### config.mk
export PLATFORM = ihp-sg13g2
export DESIGN_NAME = wb_port_scheduler
export DESIGN_NICKNAME = d
export VERILOG_FILES = /design/src/rtl/wb_port_scheduler_pkg.sv /design/src/rtl/wb_result_fifo.sv /design/src/rtl/wb_port_scheduler.sv
export SDC_FILE = /design/constraint.sdc
export NUM_CORES = 1
export LEC_CHECK = 0
export ABC_CLOCK_PERIOD_IN_PS = 2200
export BUFFER_PORTS_ARGS = -buffer_cell sg13g2_buf_2
export CORE_MARGIN = 17
export CORE_UTILIZATION = 40
export CTS_CLUSTER_DIAMETER = 120
export DETAILED_ROUTE_END_ITERATION = 12
export SLEW_MARGIN = 20
export SYNTH_ARGS = -nofsm -noshare
export SYNTH_HDL_FRONTEND = slang
export SYNTH_SLANG_ARGS = --single-unit
### constraint.sdc
create_clock -name clk -period 2.2 [get_ports clk]
set_input_delay 0 -clock clk [delete_from_list [all_inputs] [get_ports clk]]
set_output_delay 0 -clock clk [all_outputs]
set_load 0.005 [all_outputs]
### src/rtl/wb_port_scheduler_pkg.sv
// Shared types and defaults for the write-back port scheduler and its result buffer.
package wb_port_scheduler_pkg;

    localparam int unsigned WB_DEPTH        = 2;
    localparam int unsigned WB_STARVE_LIMIT = 4;
    localparam int unsigned WB_CNT_W        = 2;

    typedef enum logic [1:0] {
        ST_NORMAL   = 2'd0,
        ST_STARVING = 2'd1,
        ST_FORCE    = 2'd2
    } sched_state_e;

    typedef struct packed {
        logic [3:0]  dest;
        logic [31:0] value;
    } wb_entry_t;

    // Bits needed to encode values 0..n-1, never less than one bit.
    function automatic int unsigned bits_for(input int unsigned n);
        return (n > 1) ? $clog2(n) : 1;
    endfunction

endpackage

### src/rtl/wb_result_fifo.sv
// Small circular buffer holding long-latency results awaiting a write-port slot.
module wb_result_fifo
    import wb_port_scheduler_pkg::*;
#(
    parameter int unsigned DEPTH = WB_DEPTH
) (
    input  logic                clk,
    input  logic                rst,
    input  logic                push_i,
    input  wb_entry_t           push_data_i,
    input  logic                pop_i,
    output wb_entry_t           head_o,
    output logic [WB_CNT_W-1:0] count_o
);

    localparam int unsigned         PW      = bits_for(DEPTH);
    localparam logic [WB_CNT_W-1:0] DEPTH_C = WB_CNT_W'(DEPTH);
    localparam logic [PW-1:0]       LAST_C  = PW'(DEPTH - 1);

    wb_entry_t           mem_q [DEPTH];
    logic [PW-1:0]       wr_ptr_q, wr_ptr_d;
    logic [PW-1:0]       rd_ptr_q, rd_ptr_d;
    logic [WB_CNT_W-1:0] count_q, count_d;
    logic                do_push, do_pop;

    // Pointer and occupancy update; overflow and underflow requests are ignored
    always_comb begin
        do_push  = push_i && (count_q != DEPTH_C);
        do_pop   = pop_i && (count_q != '0);
        wr_ptr_d = wr_ptr_q;
        rd_ptr_d = rd_ptr_q;
        count_d  = count_q;
        if (do_push) begin
            wr_ptr_d = (wr_ptr_q == LAST_C) ? '0 : wr_ptr_q + 1'b1;
        end
        if (do_pop) begin
            rd_ptr_d = (rd_ptr_q == LAST_C) ? '0 : rd_ptr_q + 1'b1;
        end
        if (do_push && !do_pop) begin
            count_d = count_q + 1'b1;
        end else if (!do_push && do_pop) begin
            count_d = count_q - 1'b1;
        end
    end

    // Control state; reset discards any buffered results
    always_ff @(posedge clk or posedge rst) begin
        if (rst) begin
            wr_ptr_q <= '0;
            rd_ptr_q <= '0;
            count_q  <= '0;
        end else begin
            wr_ptr_q <= wr_ptr_d;
            rd_ptr_q <= rd_ptr_d;
            count_q  <= count_d;
        end
    end

    // Entry storage needs no reset: occupancy decides what is valid
    always_ff @(posedge clk) begin
        if (do_push) begin
            mem_q[wr_ptr_q] <= push_data_i;
        end
    end

    assign head_o  = mem_q[rd_ptr_q];
    assign count_o = count_q;

endmodule

### src/rtl/wb_port_scheduler.sv
// Shares the single register-file write port between the pipeline WB stage
// (always wins) and buffered long-latency results; tracks pending writes for
// ID hazards and forces a front-end stall when buffered results starve.
module wb_port_scheduler
    import wb_port_scheduler_pkg::*;
#(
    parameter int unsigned STARVE_LIMIT = WB_STARVE_LIMIT,
    parameter int unsigned DEPTH        = WB_DEPTH
) (
    input  logic                clk,
    input  logic                rst,
    input  logic                pipe_wb_en,
    input  logic [3:0]          pipe_wb_dest,
    input  logic [31:0]         pipe_wb_value,
    input  logic                lu_valid,
    input  logic [3:0]          lu_dest,
    input  logic [31:0]         lu_value,
    output logic                lu_ready,
    input  logic                issue_en,
    input  logic [3:0]          issue_dest,
    input  logic [3:0]          id_src1,
    input  logic [3:0]          id_src2,
    input  logic [3:0]          id_dest,
    input  logic                id_two_src,
    input  logic                id_wb_en,
    output logic                rf_wb_en,
    output logic [3:0]          rf_wb_dest,
    output logic [31:0]         rf_wb_value,
    output logic                lu_hazard,
    output logic                stall_req,
    output logic [15:0]         busy_vec,
    output logic [WB_CNT_W-1:0] buf_count
);

    localparam int unsigned         SW      = bits_for(STARVE_LIMIT + 1);
    localparam logic [SW-1:0]       LIMIT_C = SW'(STARVE_LIMIT);
    localparam logic [WB_CNT_W-1:0] DEPTH_C = WB_CNT_W'(DEPTH);

    wb_entry_t           push_entry;
    wb_entry_t           head;
    logic [WB_CNT_W-1:0] count;
    logic [WB_CNT_W-1:0] count_nxt;
    logic                push, pop, full, blocked_full;
    logic [15:0]         busy_q, busy_d;
    sched_state_e        state_q, state_d;
    logic [SW-1:0]       starve_q, starve_d, starve_inc;
    logic                stall_q;

    assign push_entry   = '{dest: lu_dest, value: lu_value};
    assign lu_ready     = (count < DEPTH_C);
    assign push         = lu_valid && lu_ready;
    assign pop          = !pipe_wb_en && (count != '0);
    assign full         = (count == DEPTH_C);
    assign blocked_full = full && pipe_wb_en;
    assign count_nxt    = count + WB_CNT_W'(push) - WB_CNT_W'(pop);
    assign starve_inc   = (starve_q == '1) ? starve_q : starve_q + 1'b1;

    wb_result_fifo #(
        .DEPTH(DEPTH)
    ) u_fifo (
        .clk        (clk),
        .rst        (rst),
        .push_i     (push),
        .push_data_i(push_entry),
        .pop_i      (pop),
        .head_o     (head),
        .count_o    (count)
    );

    // Write-port arbitration: pipeline first, otherwise drain the buffer head
    always_comb begin
        rf_wb_en    = 1'b0;
        rf_wb_dest  = '0;
        rf_wb_value = '0;
        if (pipe_wb_en) begin
            rf_wb_en    = 1'b1;
            rf_wb_dest  = pipe_wb_dest;
            rf_wb_value = pipe_wb_value;
        end else if (count != '0) begin
            rf_wb_en    = 1'b1;
            rf_wb_dest  = head.dest;
            rf_wb_value = head.value;
        end
    end

    // Pending-write scoreboard; a new issue overrides a same-cycle commit
    always_comb begin
        busy_d = busy_q;
        if (pop) begin
            busy_d[head.dest] = 1'b0;
        end
        if (issue_en) begin
            busy_d[issue_dest] = 1'b1;
        end
    end

    assign lu_hazard = busy_q[id_src1]
                     | (id_two_src & busy_q[id_src2])
                     | (id_wb_en   & busy_q[id_dest])
                     | (issue_en   & busy_q[issue_dest]);

    // Starvation FSM next-state: count blocked cycles at full, stall until drained
    always_comb begin
        state_d  = state_q;
        starve_d = starve_q;
        unique case (state_q)
            ST_NORMAL: begin
                if (blocked_full) begin
                    starve_d = SW'(1);
                    state_d  = (STARVE_LIMIT <= 1) ? ST_FORCE : ST_STARVING;
                end
            end
            ST_STARVING: begin
                if (pop) begin
                    state_d  = ST_NORMAL;
                    starve_d = '0;
                end else if (blocked_full) begin
                    starve_d = starve_inc;
                    if (starve_inc >= LIMIT_C) begin
                        state_d = ST_FORCE;
                    end
                end
            end
            ST_FORCE: begin
                if (count_nxt == '0) begin
                    state_d  = ST_NORMAL;
                    starve_d = '0;
                end
            end
            default: begin
                state_d  = ST_NORMAL;
                starve_d = '0;
            end
        endcase
    end

    // Registered scheduler state; stall_req is a flop tracking the FORCE state
    always_ff @(posedge clk or posedge rst) begin
        if (rst) begin
            state_q  <= ST_NORMAL;
            starve_q <= '0;
            busy_q   <= '0;
            stall_q  <= 1'b0;
        end else begin
            state_q  <= state_d;
            starve_q <= starve_d;
            busy_q   <= busy_d;
            stall_q  <= (state_d == ST_FORCE);
        end
    end

    assign stall_req = stall_q;
    assign busy_vec  = busy_q;
    assign buf_count = count;

endmodule

# Word-level counts from Yosys, hierarchy flattened
# Memory sizes are Yosys's and may differ from the RTL's.
# Cells that the tools add are included.
word_totals:
  word_cells: 97
  mem_bits_rw: 72
  mem_count: 1
  reg_bits: 26
  rom_bits: 0
  latch_bits: 0
classes:
  mux: 38
  n_div: 0
  n_bitwise: 9
  multipliers: 0
  n_eq_ne: 9
  n_lt_le_gt_ge: 9
  n_addsub: 7
  n_shift: 0
  reduce_logical: 17
memory_table:
  columns: ["name", "words", "width", "rd", "rd_ports_with_merged_regs", "wr", "line_no", "text"]
  rows:
  - ["u_fifo.mem_q", 2, 36, 1, 0, 1, "wb_result_fifo.sv:20", "wb_entry_t mem_q [DEPTH];"]
ops:
  columns: ["cell", "n"]
  rows:
  - ["$mux W32", 2]
  - ["$mux W16", 2]
  - ["$lt A4 B5 Y1 const B", 5]
  - ["$and A16 B16 Y16", 1]
  - ["$bmux W1 S4", 4]
  - ["$not A16 Y16", 1]
  - ["$or A16 B16 Y16", 1]
  - ["$mux W3", 5]
  - ["$mux W2", 7]
  - ["$mux W1", 12]
  - ["$logic_and A1 B1 Y1", 9]
  - ["$pmux W3 S3", 1]
  - ["$demux W1 S4", 2]
  - ["$ge A4 B1 Y1 const B", 2]
  - ["$mux W4", 2]
  - ["$eq A2 B2 Y1 const B", 3]
  - ["$ne A2 B2 Y1 const B", 3]
  - ["$pmux W2 S3", 1]
  - ["$logic_not A2 Y1", 2]
  - ["$reduce_bool A2 Y1", 2]
  - ["$add A3 B1 Y3 const B", 1]
  - ["$and A1 B1 Y1", 3]
  - ["$eq A3 B3 Y1 const B", 1]
  - ["$ge A3 B3 Y1 const B", 1]
  - ["other kinds (11)", 16]

# Logic depth before layout (Yosys ltp)
# Gate-level depths: netlist of run 1.
# An unclocked memory read counts as a cell.
depth:
  ltp_word: 10
  mapped_depth: 8
  mapped_depth_nobuf: 5

# Hierarchy
# A second synthesis of run 1 with hierarchy kept.
unflattened:
  hier_cells: 458
  hier_area_um2: 9625.8
by_module_without_submodules:
  columns: ["mod", "area_per_inst_um2", "n_inst", "cells_each"]
  rows:
  - ["wb_result_fifo", 6188.9, 1, 217]
  - ["wb_port_scheduler", 3436.9, 1, 241]

# Worst setup path before layout of run 1
# No wires, ideal clock.
synth_path:
  kind: "flip-flop to flip-flop"
  from: "reg u_fifo.count_q[1] (netlist: u_fifo.count_o[1])"
  to: "reg starve_q[0]"
  setup_ns: 0.122
  path_slack_ns: 1.260
  arrival_time_ns: 0.818
  stages_incl_launch_ff: 8
  cell_sequence: "dfrbpq_1 > buf_8 > nor2_2 > a22oi_1 > o21ai_1 > or2_1 > buf_2 > mux2_1"
synth_via:
  elab_chain_len: 7
synth_rtl:
  columns: ["element", "line_no", "text"]
  rows:
  - ["start: declaration", "wb_result_fifo.sv:23", "logic [WB_CNT_W-1:0] count_q, count_d;"]
  - ["start signal: assignment", "wb_result_fifo.sv:55", "count_q <= count_d;"]
  - ["$lt A2 B2 Y1", "wb_port_scheduler.sv:50", "assign lu_ready = (count < DEPTH_C);"]
  - ["$logic_and A1 B1 Y1", "wb_port_scheduler.sv:51", "assign push = lu_valid && lu_ready;"]
  - ["$add A2 B1 Y2", "wb_port_scheduler.sv:55", "assign count_nxt = count + WB_CNT_W'(push) - WB_CNT_W'(pop);"]
  - ["$sub A2 B1 Y2", "wb_port_scheduler.sv:55", null]
  - ["$logic_not A2 Y1", "wb_port_scheduler.sv:125", "if (count_nxt == '0) begin"]
  - ["$ne A2 B2 Y1 (no source line)", null, null]
  - ["$reduce_and A3 Y1 (no source line)", null, null]
  - ["end signal: assignment", "wb_port_scheduler.sv:146", "starve_q <= starve_d;"]
  - ["end: declaration", "wb_port_scheduler.sv:46", "logic [SW-1:0] starve_q, starve_d, starve_inc;"]
# Parallel ways exist; a longest one is shown, timed or not.
# A chain may end at the register's enable or synchronous reset.

# Worst setup path after layout of run 1
layout_path:
  from: "reg u_fifo.rd_ptr_q"
  to: "reg busy_q[13] (netlist: busy_vec[13])"
layout_via:
  elab_chain_len: 10
layout_rtl:
  columns: ["element", "line_no", "text"]
  rows:
  - ["start: declaration", "wb_result_fifo.sv:22", "logic [PW-1:0] rd_ptr_q, rd_ptr_d;"]
  - ["start signal: assignment", "wb_result_fifo.sv:54", "rd_ptr_q <= rd_ptr_d;"]
  - ["$mem_v2 Z2 W36 *", null, null]
  - ["$lt A4 B5 Y1 (implied by the code) or $ge A4 B1 Y1 (tied branches)", "wb_port_scheduler.sv:90", "busy_d[head.dest] = 1'b0;"]
  - ["$logic_and A1 B1 Y1 (implied by the code)", "wb_port_scheduler.sv:90", null]
  - ["$mux W1 (implied by the code)", "wb_port_scheduler.sv:90", null]
  - ["$demux W1 S4 *", "wb_port_scheduler.sv:90", null]
  - ["$not A16 Y16 (no source line) *", null, null]
  - ["$and A16 B16 Y16 (no source line) *", null, null]
  - ["$mux W16 *", "wb_port_scheduler.sv:89", "if (pop) begin"]
  - ["$or A16 B16 Y16 (no source line)", null, null]
  - ["$mux W16 *", "wb_port_scheduler.sv:92", "if (issue_en) begin"]
  - ["net busy_d[13]", "wb_port_scheduler.sv:44", "logic [15:0] busy_q, busy_d;"]
  - ["end signal: assignment", "wb_port_scheduler.sv:147", "busy_q <= busy_d;"]
  - ["end: declaration", "wb_port_scheduler.sv:44", null]
# The timed path passes the listed nets; every way through them passes the cells marked *.

==> out/metrics.yaml, run 1 <==
floorplanning:
  rows: 40
  fp.coreArea_um2: 23600
  die_area_um2: 36300
  die_x_um: 191
  die-height_um: 191
  tapcell.inserted: 0
  ios: 153
  start_util_pct: 41.6
worst_hold_path:
  min_path_type: "in -> reg"
  hold_path_startpoint: "issue_dest[0]"
  min_path_cells: 3
synthesis:
  yosys-top-cells-count: "107 x mux2_1, 97 x dfrbpq_1, 50 x inv_1"
  ys_warn_count: 1
  synth_area_um2: 9800
  synth-seq-cells: 97
  synth_top_cell_by_area: "dfrbpq_1"
  yosysMostFrequentCell: "mux2_1"
  synth.top_cell.area_share_pct: 48.5
  synthTopCellsByArea: "dfrbpq_1 48%, mux2_1 20%, mux4_1 5.8%, a22oi_1 5.1%, o21ai_1 4.4%"
  ys.flop_type: "dfrbpq_1"
  synth_seq_area_share_pct: 48.5
  synthCells: 483
  synth_area_per_cell_um2: 20.3
  synth_cell_types: 31
critical_path:
  critPathMaxFanout: 8
  slowest_delay_ns: 0.38
  worstSetupEndpointType: "flip-flop"
  cp_cell_sequence: "buf_1 > buf_1 > nor2b_1 > a22oi_1 > o21ai_1 > o21ai_1 > dlygate4sd3_1"
  crit_slowest_cell: "dlygate4sd3_1"
  ff2ff_path_depth: 7
  cp-startpoint: "u_fifo.rd_ptr_q$_DFFE_PP0P_"
  startpoint_type: "flip-flop"
  required_ns: 2.37
  worstPathArrival_ns: 1.83
  critical_path_class: "reg -> reg"
  r2r_setup_slack_ns: 0.54
  r2r-start: "u_fifo.rd_ptr_q$_DFFE_PP0P_"
layout:
  drive_gt1_share_pct: 22.4
  layout-area-overhead-vs-synth_pct: 32.0
  antenna_cells: 0
  final_cell_area_um2: 12900
  nets: 863
  utilization_pct: 54.9
grt:
  grt_pass1_wl_um: 32500
  grt_max_degree: 17
  gr-usage-all-layers_pct: 7.75
  grt_pass1_vias: 4798
  antenna_found_initial: 0
  grt-ovfl-total: 0
clocking:
  cts_tree: "done"
  path_clk_slew_ns: 0.03
  cts_max_path_buffers: 2
  cts_setup_buffers: 0
  cts.sinks: 97
  h-tree-depth: 4
  cts_buffers: 17
  clock_latency_ns: 0.29
  cts_root_buffer: "buf_8"
sta:
  post-route-period-util_pct: 75.5
  tns_ns: 0
  drv_fanout: 1
  setup_viol: 0
  tightest_slew_ns: 0.317
  period_needed_ns: 1.66
  fmax_mhz: 602
  grt_setup_unrepaired: "no"
  hold_viol: 0
  final_max_slew_viol_count: 0
  fin_skew_ns: 0.00494
  slew_headroom_pct: 87.4
pwr:
  vdd_drop_max_mv: 5.38
  leakagePower_nw: 770
  powerDensity_nw_per_um2: 629
  p_total_mw: 8.14
placed_design:
  dp_hpwl_um: 16600
  gp_congestion: 0.548
  port-buffer-count: 152
  dpl_cell_area_um2: 11400
route:
  drt_wl_total_um: 21000
  ant_nets: 0
  route.detailed.drc: 0
  dr.pass1.iters: 4
  wl_per_cell_um: 26.9
  vias: 4407
  vias_per_cell: 5.64
  initialDrtViolationCount: 165
job:
  cap_violations: 0
run_status:
  violations: "max-fanout violations"
  status: "finished, violations left"
==> where the power goes <==
group	total (mW)	internal (mW)	switching, mW
logic	2.43	1.43	0.996
clock network	1.64	1.11	0.530
registers	4.07	3.58	0.486
total	8.14	6.12	2.01
==> sequential cells by signal, summed over array words and instances, names as in the netlist <==
register / count
busy_vec: 16
stall_req: 1
starve_q: 3
state_q: 1
u_fifo.count_o: 2
u_fifo.mem_q: 72
u_fifo.rd_ptr_q: 1
u_fifo.wr_ptr_q: 1
==> cell type report <==
| type | count | area, um^2 |
|---|---|---|
| clock buffers | 17 | 749 |
| clock inverters | 15 | 81.6 |
| fillers | 1231 | 10600 |
| inverters | 51 | 279 |
| multi-input cells | 301 | 4230 |
| flip-flops and latches | 97 | 4750 |
| tie cells | 72 | 523 |
| repair buffers | 228 | 2320 |
==> worst paths after layout <==
kind,endpoint
min in group asynchronous,starve_q[2]$_DFFE_PP0P_
worst min-delay path,busy_vec[1]$_DFF_PP0_
max in group asynchronous,busy_vec[3]$_DFF_PP0_
worst max register to register,busy_vec[13]$_DFF_PP0_
worst max-delay path,busy_vec[13]$_DFF_PP0_
worst min register to register,u_fifo.wr_ptr_q$_DFFE_PP0P_
==> worst max-delay path, delay by kind of cell, from the launching register on <==
| family | cells | cell delay (ns) |
|---|---|---|
| AOI/OAI and AO/OA | 3 | 0.38 |
| buffers and inverters | 3 | 0.79 |
| DFF | 1 | 0.26 |
| and+or+nand+nor | 1 | 0.11 |
==> cells in the final DEF, fill, tap and decap left out, types with 2 or more instances in the layout <==
master	Yosys	layout
mux2_1	107	107
nor2_2	2	2
a21oi_1	6	6
nand3_1	7	7
dlygate4sd3_1	0	43
nand2_1	17	17
buf_2	8	153
nand3b_1	3	3
o21ai_1	47	47
nor2b_1	6	6
nor2_1	12	12
and2_1	4	4
a22oi_1	46	46
a21o_1	3	3
buf_16	1	16
xnor2_1	2	2
nand2b_1	9	9
nand4_1	7	7
inv_1	50	65
dfrbpq_1	97	97
or2_1	3	3
tiehi	1	72
mux4_1	15	15
buf_1	5	32
==> metrics by stage <==
stage	hold WS (ns)	setup slack, ns	instances
floorplan	0.0788	1.26	554
global placement	0.179	0.930	706
global route	0.0117	0.399	781
detailed placement	0.181	0.850	706
finish	0.0458	0.538	781
CTS	0.0153	0.540	781
==> cell families (layout without fill, tap and decap cells) <==
kind of cell / count (synthesis) / after routing / synth area share (%)
compound gates: 103 / 103 / 10.5
xor+xnor: 2 / 2 / 0.296
buf+inv: 84 / 311 / 8.26
flops: 97 / 97 / 48.5
mux: 122 / 122 / 25.6
other cells: 1 / 72 / 0.0741
simple gates: 74 / 74 / 6.70
==> per-layer routing <==
metal,vias to the layer above,part of all wire [%],wire length (um),global-route usage (%)
Metal1,2322,-,-,-
Metal3,75,45,9380,12.4
Metal5,-,0,0,0
Metal4,0,2.2,467,0
Metal2,2010,53,11100,19.4
==> timing repair <==
action                    4_1_cts  5_1_grt
hold buffers                   43        0
gates resized for setup         0        0
hold endpoints to repair       86        0
Note: power is estimated with default switching activity, not from simulation.
==> run 2: changes to the inputs <==
--- a/config.mk
+++ b/config.mk
@@ -5,7 +5,7 @@
 export SDC_FILE = /design/constraint.sdc
 export NUM_CORES = 1
 export LEC_CHECK = 0
-export ABC_CLOCK_PERIOD_IN_PS = 2200
+export ABC_CLOCK_PERIOD_IN_PS = 1680
 export BUFFER_PORTS_ARGS = -buffer_cell sg13g2_buf_2
 export CORE_MARGIN = 17
 export CORE_UTILIZATION = 40
==> constraint.sdc (replaced) <==
create_clock -name clk -period 1.68 [get_ports clk]
set_input_delay 0 -clock clk [delete_from_list [all_inputs] [get_ports clk]]
set_output_delay 0 -clock clk [all_outputs]
set_load 0.005 [all_outputs]
==> run 2 against run 1 <==
Net effect: via count is 0.95% higher; clock skew shrank 0.00094 ns; critical path depth did not move; total power rose by 32%; worst setup slack lost 0.38 ns; register-to-register slack worse by 0.37 ns; the flow still finishes with violations (max-fanout violations); final cell count is 0.90% higher; count of clock-buffer cells in the layout stayed put; sequential power increased by 31%; final area is 0.98% higher.
==> out/metrics.yaml, run 2 (synthesized netlist as in run 1, its figures left out) <==
run_status:
  status: "finished, violations left"
  violations: "max-fanout violations"
placed_design:
  dp_hpwl_um: 16700
  gp_congestion: 0.551
  port-buffer-count: 152
route:
  wl_metal2_um: 11500
  drt_wl_total_um: 21600
  vias: 4449
  wl_metal4_um: 563
  vias_per_cell: 5.65
  initialDrtViolationCount: 188
  wl_metal3_um: 9570
  route.detailed.drc: 0
  ant_nets: 0
  dr.pass1.iters: 4
  wl_per_cell_um: 27.4
critical_path:
  crit_slowest_cell: "dfrbpq_1"
  required_ns: 1.68
  worstSetupEndpointType: "primary output"
  critical_path_class: "reg -> out"
  worstPathArrival_ns: 1.52
  cp_top_family: "buffers and inverters"
  startpoint_type: "flip-flop"
  r2r_setup_slack_ns: 0.17
  slowest_delay_ns: 0.21
  critPathMaxFanout: 8
  cp_cell_sequence: "buf_1 > buf_1 > buf_2 > mux2_1 > a22oi_1 > inv_1 > buf_2"
  crit_buf_inv: 5
worst_hold_path:
  min_path_type: "in -> reg"
floorplanning:
  die_area_um2: 36300
  start_util_pct: 41.6
  die-height_um: 191
  die_x_um: 191
  tapcell.inserted: 0
  rows: 40
  ios: 153
  fp.coreArea_um2: 23600
pwr:
  vdd_drop_max_mv: 7.79
  p_sw_mw: 2.68
  powerDensity_nw_per_um2: 823
  swShare_pct: 25.0
  p_clk_share_pct: 20.1
  combPwrFrac_pct: 30.4
  leakagePower_nw: 762
  p_seq_share_pct: 49.5
  p_int_mw: 8.07
clocking:
  cts_tree: "done"
  cts_buffers: 17
  h-tree-depth: 4
  cts_root_buffer: "buf_8"
  clock_latency_ns: 0.30
  path_clk_slew_ns: 0.03
  cts.sinks: 97
  cts_max_path_buffers: 2
sta:
  setup_viol: 0
  period_needed_ns: 1.52
  tightest_slew_ns: 0.423
  fmax_mhz: 658
  grt_setup_unrepaired: "no"
  tns_ns: 0
  fin_skew_ns: 0.00400
  slew_headroom_pct: 83.1
  final_max_slew_viol_count: 0
  post-route-period-util_pct: 90.4
  hold_viol: 0
  whs_ns: 0.0461
  drv_fanout: 1
layout:
  max_flop_register: "u_fifo.mem_q"
  nFillCells: 1239
  drive_gt1_share_pct: 23.1
  layout-area-overhead-vs-synth_pct: 33.3
  final_cell_mix: "155 x buf_2, 107 x mux2_1, 97 x dfrbpq_1, 72 x tiehi, 65 x inv_1"
  nets: 870
  mostFrequentLayoutCell: "buf_2"
  antenna_cells: 0
  largest_register_ffs: 72
grt:
  grt_max_degree: 17
  grt_pass1_vias: 4740
  antenna_found_initial: 0
  grt-ovfl-total: 0
  grt_pass1_wl_um: 32700
  gr-usage-all-layers_pct: 7.87
job:
  cap_violations: 0
## run 2: cell count changes in the layout (fill, tap and decap cells not counted), sizes merged
cell,before,now
dlygate4sd3,43,45
buf,202,207
## run 2: final timing paths
| path | from | to | cells after the start |
|---|---|---|---|
| max | u_fifo.rd_ptr_q$_DFFE_PP0P_ | rf_wb_value[14] | 7 |
| min | issue_dest[0] | busy_vec[11]$_DFF_PP0_ | 3 |
| max reg2reg | u_fifo.rd_ptr_q$_DFFE_PP0P_ | busy_vec[13]$_DFF_PP0_ | 7 |
| min reg2reg | u_fifo.wr_ptr_q$_DFFE_PP0P_ | u_fifo.wr_ptr_q$_DFFE_PP0P_ | 1 |
| max in group asynchronous | rst | busy_vec[1]$_DFF_PP0_ | 5 |
| min in group asynchronous | rst | u_fifo.count_o[1]$_DFFE_PP0P_ | 3 |
## run 2: worst register-to-register path: stages, from the launching register on
cell and delay, ns:
dfrbpq_1 0.21, buf_1 0.17, buf_1 0.15, and2_1 0.13, a22oi_1 0.16, o21ai_1 0.13, o21ai_1 0.07, dlygate4sd3_1 0.38
## run 2: metal layers
layer / global-route usage, % / share of wire [%] / up-vias
Metal1: - / - / 2345
Metal2: 19.4 / 53 / 2018
Metal3: 12.5 / 44 / 86
Metal4: 0.343 / 2.6 / 0
Metal5: 0 / 0 / -
## run 2: repair_timing
action / in CTS / in global routing
resized for setup: 0 / 0
hold buffers: 45 / 0
setup buffers: 0 / 0
hold endpoints to repair: 90 / 0
## run 2: through the flow
stage	util (%)	instance area, um^2	worst slack [ns]	power, mW	cells
after floorplan	-	10300	0.740	7.49	554
after global routing	55.4	13100	0.00510	11.3	788
after CTS	55.4	13100	0.136	10.8	788
final	55.4	13100	0.161	10.8	788
after detailed placement	48.8	11500	0.461	8.53	711
after global placement	48.8	11500	0.479	8.43	711
## run 2: power groups by stage
| stage | registers (mW) | logic, mW | clock network, mW |
|---|---|---|---|
| 6_report | 5.32 | 3.27 | 2.16 |
| 2_1_floorplan | 5.09 | 2.41 | 0 |
| 3_3_place_gp | 5.30 | 3.13 | 0 |
| 3_5_place_dp | 5.35 | 3.18 | 0 |
| 4_1_cts | 5.33 | 3.28 | 2.21 |
| 5_1_grt | 5.43 | 3.56 | 2.29 |
## run 2: layout make-up
class / instances / area [um^2] / share of cell area, %
Inverter: 51 / 279 / 2.14
Multi-Input combinational cell: 301 / 4230 / 32.4
Sequential cell: 97 / 4750 / 36.4
Clock inverter: 15 / 81.6 / 0.625
Timing Repair Buffer: 235 / 2450 / 18.7
Tie cell: 72 / 523 / 4.00
Clock buffer: 17 / 749 / 5.73
